`config.mk`:
```
export PLATFORM = ihp-sg13g2
export DESIGN_NAME = ime_sad_min_tracker_flat
export DESIGN_NICKNAME = d
export VERILOG_FILES = /design/src/rtl/ime_sad_min_tracker_if.sv /design/src/rtl/ime_sad_min_tracker.sv /design/src/flat_wrapper.sv
export SDC_FILE = /design/constraint.sdc
export NUM_CORES = 2
export LEC_CHECK = 0
export ABC_AREA = 1
export ABC_CLOCK_PERIOD_IN_PS = 21600
export BUFFER_PORTS_ARGS = -buffer_cell sg13g2_buf_2
export CAP_MARGIN = 10
export CORE_UTILIZATION = 45
export CTS_CLUSTER_DIAMETER = 60
export CTS_CLUSTER_SIZE = 5
export DETAILED_ROUTE_END_ITERATION = 7
export HOLD_SLACK_MARGIN = 0.08
export PLACE_DENSITY = 0.7
export SLEW_MARGIN = 25
export SYNTH_ARGS = -nofsm -noshare
export SYNTH_HDL_FRONTEND = slang
export SYNTH_SLANG_ARGS = --single-unit
```
`constraint.sdc`:
```
create_clock -name clk -period 21.6 [get_ports clk]
set_clock_uncertainty 0.1 [all_clocks]
set_input_delay 1.08 -clock clk [delete_from_list [all_inputs] [get_ports clk]]
set_output_delay 1.08 -clock clk [all_outputs]
set_load 0.03 [all_outputs]
```
`src/rtl/ime_sad_min_tracker_if.sv`:
```
// Candidate/winner bus between the IME PE array, the SAD min tracker and mode decision.
interface ime_sad_min_tracker_if #(
   parameter int unsigned SADW = 16,
   parameter int unsigned MVW  = 7
);
   logic                 start;
   logic                 sad_valid;
   logic                 sad_last;
   logic [MVW-1:0]       mv_x;
   logic [MVW-1:0]       mv_y;
   logic [25*SADW-1:0]   sad_in;
   logic                 busy;
   logic                 done;
   logic [25*SADW-1:0]   best_sad;
   logic [25*MVW-1:0]    best_mvx;
   logic [25*MVW-1:0]    best_mvy;
   logic [15:0]          cand_cnt;

   modport master (
      output start, sad_valid, sad_last, mv_x, mv_y, sad_in,
      input  busy, done, best_sad, best_mvx, best_mvy, cand_cnt
   );

   modport slave (
      input  start, sad_valid, sad_last, mv_x, mv_y, sad_in,
      output busy, done, best_sad, best_mvx, best_mvy, cand_cnt
   );
endinterface

```
`src/rtl/ime_sad_min_tracker.sv`:
```
// Running per-partition SAD minimum tracker for one IME search window.
// Tracks 25 variable-block-size partitions independently; strict-less update keeps
// the earliest candidate on ties.
// Optional macro IME_MV_COST_EN adds LAMBDA*(|mv_x|+|mv_y|) to every partition SAD,
// saturated to SADW bits, before the compare.
module ime_sad_min_tracker #(
   parameter int unsigned SADW   = 16,
   parameter int unsigned MVW    = 7,
   parameter int unsigned LAMBDA = 4
) (
   input logic                    clk,
   input logic                    rst,
   ime_sad_min_tracker_if.slave   bus
);
   localparam int unsigned NP = 25;

   typedef enum logic [1:0] {IDLE, SEARCH, DONE} state_t;

   state_t          state;
   state_t          state_n;
   logic            accept_c;
   logic [SADW-1:0] cost [NP];

`ifdef IME_MV_COST_EN
   localparam int unsigned CW = SADW + MVW + 4;

   logic [MVW:0]  sx;
   logic [MVW:0]  sy;
   logic [MVW:0]  abs_x;
   logic [MVW:0]  abs_y;
   logic [CW-1:0] mv_cost;
   logic [CW-1:0] sum [NP];

   // Shared MV cost term: magnitudes computed one bit wider so -2^(MVW-1) fits.
   always_comb begin
      sx      = {bus.mv_x[MVW-1], bus.mv_x};
      sy      = {bus.mv_y[MVW-1], bus.mv_y};
      abs_x   = sx[MVW] ? (~sx + (MVW+1)'(1)) : sx;
      abs_y   = sy[MVW] ? (~sy + (MVW+1)'(1)) : sy;
      mv_cost = CW'(LAMBDA) * (CW'(abs_x) + CW'(abs_y));
   end

   // Per-partition cost with saturation to the SAD range.
   always_comb begin
      for (int p = 0; p < NP; p++) begin
         sum[p]  = CW'(bus.sad_in[p*SADW +: SADW]) + mv_cost;
         cost[p] = (sum[p][CW-1:SADW] != '0) ? {SADW{1'b1}} : sum[p][SADW-1:0];
      end
   end
`else
   logic unused_lambda;
   assign unused_lambda = ^(32'(LAMBDA));

   // Cost is the raw partition SAD.
   always_comb begin
      for (int p = 0; p < NP; p++) begin
         cost[p] = bus.sad_in[p*SADW +: SADW];
      end
   end
`endif

   // Candidate is taken only while searching and not overridden by a restart.
   assign accept_c = (state == SEARCH) && bus.sad_valid && !bus.start;

   // Next-state logic; start restarts the search from any state.
   always_comb begin
      state_n = state;
      unique case (state)
         IDLE:    if (bus.start) state_n = SEARCH;
         SEARCH:  if (bus.sad_valid && bus.sad_last) state_n = DONE;
         DONE:    state_n = IDLE;
         default: state_n = IDLE;
      endcase
      if (bus.start) state_n = SEARCH;
   end

   // State register with registered busy/done decoded from the next state.
   always_ff @(posedge clk or posedge rst) begin
      if (rst) begin
         state    <= IDLE;
         bus.busy <= 1'b0;
         bus.done <= 1'b0;
      end else begin
         state    <= state_n;
         bus.busy <= (state_n == SEARCH);
         bus.done <= (state_n == DONE);
      end
   end

   // Winner registers and saturating candidate counter.
   always_ff @(posedge clk or posedge rst) begin
      if (rst) begin
         bus.best_sad <= '1;
         bus.best_mvx <= '0;
         bus.best_mvy <= '0;
         bus.cand_cnt <= '0;
      end else if (bus.start) begin
         bus.best_sad <= '1;
         bus.best_mvx <= '0;
         bus.best_mvy <= '0;
         bus.cand_cnt <= '0;
      end else if (accept_c) begin
         for (int p = 0; p < NP; p++) begin
            if (cost[p] < bus.best_sad[p*SADW +: SADW]) begin
               bus.best_sad[p*SADW +: SADW] <= cost[p];
               bus.best_mvx[p*MVW +: MVW]   <= bus.mv_x;
               bus.best_mvy[p*MVW +: MVW]   <= bus.mv_y;
            end
         end
         if (bus.cand_cnt != 16'hFFFF) bus.cand_cnt <= bus.cand_cnt + 16'd1;
      end
   end
endmodule

```
`src/flat_wrapper.sv`:
```
// flat-port wrapper written by rule: the top's interface ports become plain ports
module ime_sad_min_tracker_flat 
#(
   parameter int unsigned SADW   = 16,
   parameter int unsigned MVW    = 7,
   parameter int unsigned LAMBDA = 4
)
  (clk, rst, bus_start, bus_sad_valid, bus_sad_last, bus_mv_x, bus_mv_y, bus_sad_in, bus_busy, bus_done, bus_best_sad, bus_best_mvx, bus_best_mvy, bus_cand_cnt);
  ime_sad_min_tracker_if #(.SADW(SADW), .MVW(MVW)) bus_i ();
  input logic clk;
  input logic rst;
  input wire logic [$bits(bus_i.start)-1:0] bus_start;
  input wire logic [$bits(bus_i.sad_valid)-1:0] bus_sad_valid;
  input wire logic [$bits(bus_i.sad_last)-1:0] bus_sad_last;
  input wire logic [$bits(bus_i.mv_x)-1:0] bus_mv_x;
  input wire logic [$bits(bus_i.mv_y)-1:0] bus_mv_y;
  input wire logic [$bits(bus_i.sad_in)-1:0] bus_sad_in;
  output wire logic [$bits(bus_i.busy)-1:0] bus_busy;
  output wire logic [$bits(bus_i.done)-1:0] bus_done;
  output wire logic [$bits(bus_i.best_sad)-1:0] bus_best_sad;
  output wire logic [$bits(bus_i.best_mvx)-1:0] bus_best_mvx;
  output wire logic [$bits(bus_i.best_mvy)-1:0] bus_best_mvy;
  output wire logic [$bits(bus_i.cand_cnt)-1:0] bus_cand_cnt;
  assign bus_i.start = bus_start;
  assign bus_i.sad_valid = bus_sad_valid;
  assign bus_i.sad_last = bus_sad_last;
  assign bus_i.mv_x = bus_mv_x;
  assign bus_i.mv_y = bus_mv_y;
  assign bus_i.sad_in = bus_sad_in;
  assign bus_busy = bus_i.busy;
  assign bus_done = bus_i.done;
  assign bus_best_sad = bus_i.best_sad;
  assign bus_best_mvx = bus_i.best_mvx;
  assign bus_best_mvy = bus_i.best_mvy;
  assign bus_cand_cnt = bus_i.cand_cnt;
  ime_sad_min_tracker #(.SADW(SADW), .MVW(MVW), .LAMBDA(LAMBDA)) u_core (.clk(clk), .rst(rst), .bus(bus_i));
endmodule
```
==> impl_metrics.toml <==
[routing]
avgViaCountPerCell = 6.22
drc = 0
drtIter0Drc = 3434
wl_per_cell_um = 32.8
ant_nets = 0
wl_metal3_mm = 108
wl_metal4_mm = 14.2
drt-pass1-iter-count = 5
wl_metal2_mm = 116
finalWirelength_mm = 239
vias = 45300

[die]
rows = 108
tap_cells = 0
die_w_um = 448
die_height_um = 448
io_pins = 1187
start_util = 0.456
die_area_um2 = 201000
coreArea_um2 = 168000

[layout]
fillers = 9223
multi_input_area_um2 = 30500
area_growth_pct = 27.7
drive_gt1_frac = 0.196
fin_nets = 7684
ff_latch_area_um2 = 37600

[cts]
clock_path_buffers = 4
clock-root-buffer = "buf_16"
postCtsHoldBufs = 0
cts_resized = 0
h-tree-depth = 5
cts_setup_buffers = 0
cts_tree = "done"
clock_sink_count = 768
clock_latency_ns = 0.41
cts_buffers = 208
clkTransAtPathRegs_ns = 0.02

[critical_path]
crit_cells = 12
r2r_start = "u_core.state[0]"
max_stage_delay_ns = 0.46
cp-startpoint = "bus_sad_valid"
crit_path_end = "u_core.bus.best_mvx[58]"
critPathArrivalTime_ns = 3.56
startpoint_type = "primary input"
slowest_stage = "inv_1"
worstSetupPathType = "primary input to flop"
cpLargestDelayFamily = "buffers and inverters"
worstPathMaxFanout = 8
r2r_cells = 13
end_kind = "flop"
path_buf_inv = 7
worstReg2RegEnd = "u_core.bus.best_mvx[58]"
worstPathRequired_ns = 21.78
path_cells = "buf_2 > inv_1 > nor2_1 > inv_1 > buf_1 > a221oi_1 > nand2_1 > buf_1 > inv_1 > buf_1 > nand2_1 > nand2_1"
r2r_setup_slack_ns = 18.62

[run]
maxCapViolations = 0

[sta]
setup_viol = 0
slew_headroom = 0.765
fmax_mhz = 296
rsz0062_at_grt = "false"
fanout_violations = 2
fin_crit_ns = 3.38
hold_viol = 0
hold_ws_ns = 0.188
slew_violations = 0
fin_setup_tns_ns = 0
tightest_slew_ns = 0.590
fin_crit_sh = 0.157

[placed_design]
place_hpwl_mm = 196
numPortBuffers = 1186
gp_congestion = 0.669

[run_status]
status = "finished, violations left"
violations = "max-fanout violations"

[power]
sw_frac_of_total = 0.213
pwr-share-seq = 0.456
p_int_w = 0.00364
power_density_nw_per_um2 = 47.3
p_switching_w = 0.000987
ir_drop_uv = 1450
pwr-share-clk = 0.428
p_leak_nw = 4990
pwr-share-comb = 0.116

[yosys]
synth_area_per_cell_um2 = 13.4
synth_area_leader_cell = "dfrbpq_1"
synth_cell_types = 31
ys_seq_area_frac = 0.490
yosysWarnings = 1
synth_nets = 6145
yosysMostFrequentCell = "nand2_1"
postSynthCellCount = 5726
postSynth.topFlopCell = "dfrbpq_1"
syn_area_um2 = 76800
synth_top_area_share = 0.490
synth_common_cells = "nand2_1, nand3_1, inv_1"
synth.area.top_cells = "dfrbpq_1, nand2_1, nand3_1"
yosys_register_bits = 768

[hold_path]
min_path_type = "flop to flop"

[grt]
first_global_vias = 43600
grt_first_pass_wirelength_mm = 344
grt_max_degree = 17
antenna_found_initial = 2
gr-usage-all-layers = 0.148
grt_overflow = 0
[area by class of cell]
class                      count  area share
timing repair buffer        1804       0.156
clock inverter                14    0.000796
clock buffer                 213      0.0977
sequential                   768       0.384
inverter                     910      0.0506
antenna                        8    0.000444
multi-input combinational   3573       0.311
[per-layer routing]
layer   vias up  global-route usage  part of all wire
Metal5        -            0.000454            0.0019
Metal4       43              0.0100             0.059
Metal3     1752               0.241              0.45
Metal2    21400               0.352              0.49
Metal1    22200                   -                 -
[cells by family after synthesis]
| kind of cell | after synthesis | synth area share |
|---|---|---|
| AOI/OAI and AO/OA | 355 | 0.0449 |
| xor gates and xnor gates | 15 | 0.00284 |
| buffers and inverters | 1385 | 0.113 |
| DFF | 768 | 0.490 |
| and+or+nand+nor | 3203 | 0.350 |
[sequential cells by signal (all words and copies together) (netlist names)]
| name | count |
|---|---|
| u_core.bus.best_mvx | 175 |
| u_core.bus.best_mvy | 175 |
| u_core.bus.best_sad | 400 |
| u_core.bus.cand_cnt | 16 |
| u_core.bus.done | 1 |
| u_core.state | 1 |
[cells in the final DEF, fill, tap and decap left out, drive strengths merged]
master,n
a21o,4
a21oi,54
a221oi,10
a22oi,88
and2,4
and3,6
and4,3
antennanp,8
buf,2017
dfrbpq,768
inv,924
nand2,1594
nand2b,38
nand3,922
nand3b,3
nand4,390
nor2,127
nor2b,35
nor3,61
nor4,20
o21ai,199
xnor2,10
xor2,5
[power groups by stage]
stage	Clock, W	Sequential (W)	Combinational (W)
after floorplan	0	0.00224	0.000274
after global placement	0	0.00212	0.000523
after detailed placement	0	0.00213	0.000531
after CTS	0.00197	0.00211	0.000534
after global routing	0.00204	0.00212	0.000581
final	0.00198	0.00211	0.000537
[how the worst min path moves through the flow]
stage / startpoint / end / slack (ns) / cells after the start
after global placement: u_core.bus.best_mvx[15] / u_core.bus.best_mvx[15] / 0.18 / 2
after CTS: u_core.bus.best_sad[99] / u_core.bus.best_sad[99] / 0.19 / 2
after detailed placement: u_core.bus.best_mvx[15] / u_core.bus.best_mvx[15] / 0.18 / 2
final: u_core.bus.best_sad[134] / u_core.bus.best_sad[134] / 0.19 / 2
after floorplan: u_core.bus.best_sad[160] / u_core.bus.best_sad[160] / 0.17 / 2
after global routing: u_core.bus.best_sad[177] / u_core.bus.best_sad[177] / 0.20 / 2
[metrics by stage]
| step | setup slack [ns] | util | total power (W) | instances | area (µm²) |
|---|---|---|---|---|---|
| 6_report | 18.22 | 0.582 | 0.00463 | 7290 | 98000 |
| 5_1_grt | 18.02 | 0.582 | 0.00474 | 7290 | 98000 |
| 4_1_cts | 18.20 | 0.582 | 0.00462 | 7282 | 98000 |
| 3_5_place_dp | 17.70 | 0.525 | 0.00266 | 7055 | 88300 |
| 3_3_place_gp | 17.84 | 0.525 | 0.00265 | 7055 | 88300 |
| 2_1_floorplan | 7.34 | - | 0.00251 | 5726 | 76800 |
[worst register-to-register path: stages (launching register included)]
cell and delay [ns]:
dfrbpq_1 0.18, inv_1 0.04, nor2_1 0.08, inv_1 0.06
nor2_1 0.23, inv_1 0.46, buf_1 0.38, a221oi_1 0.37
nand2_1 0.26, buf_1 0.19, inv_1 0.17, buf_1 0.20
nand2_1 0.08, nand2_1 0.06
(Power assumes the default switching activity.)
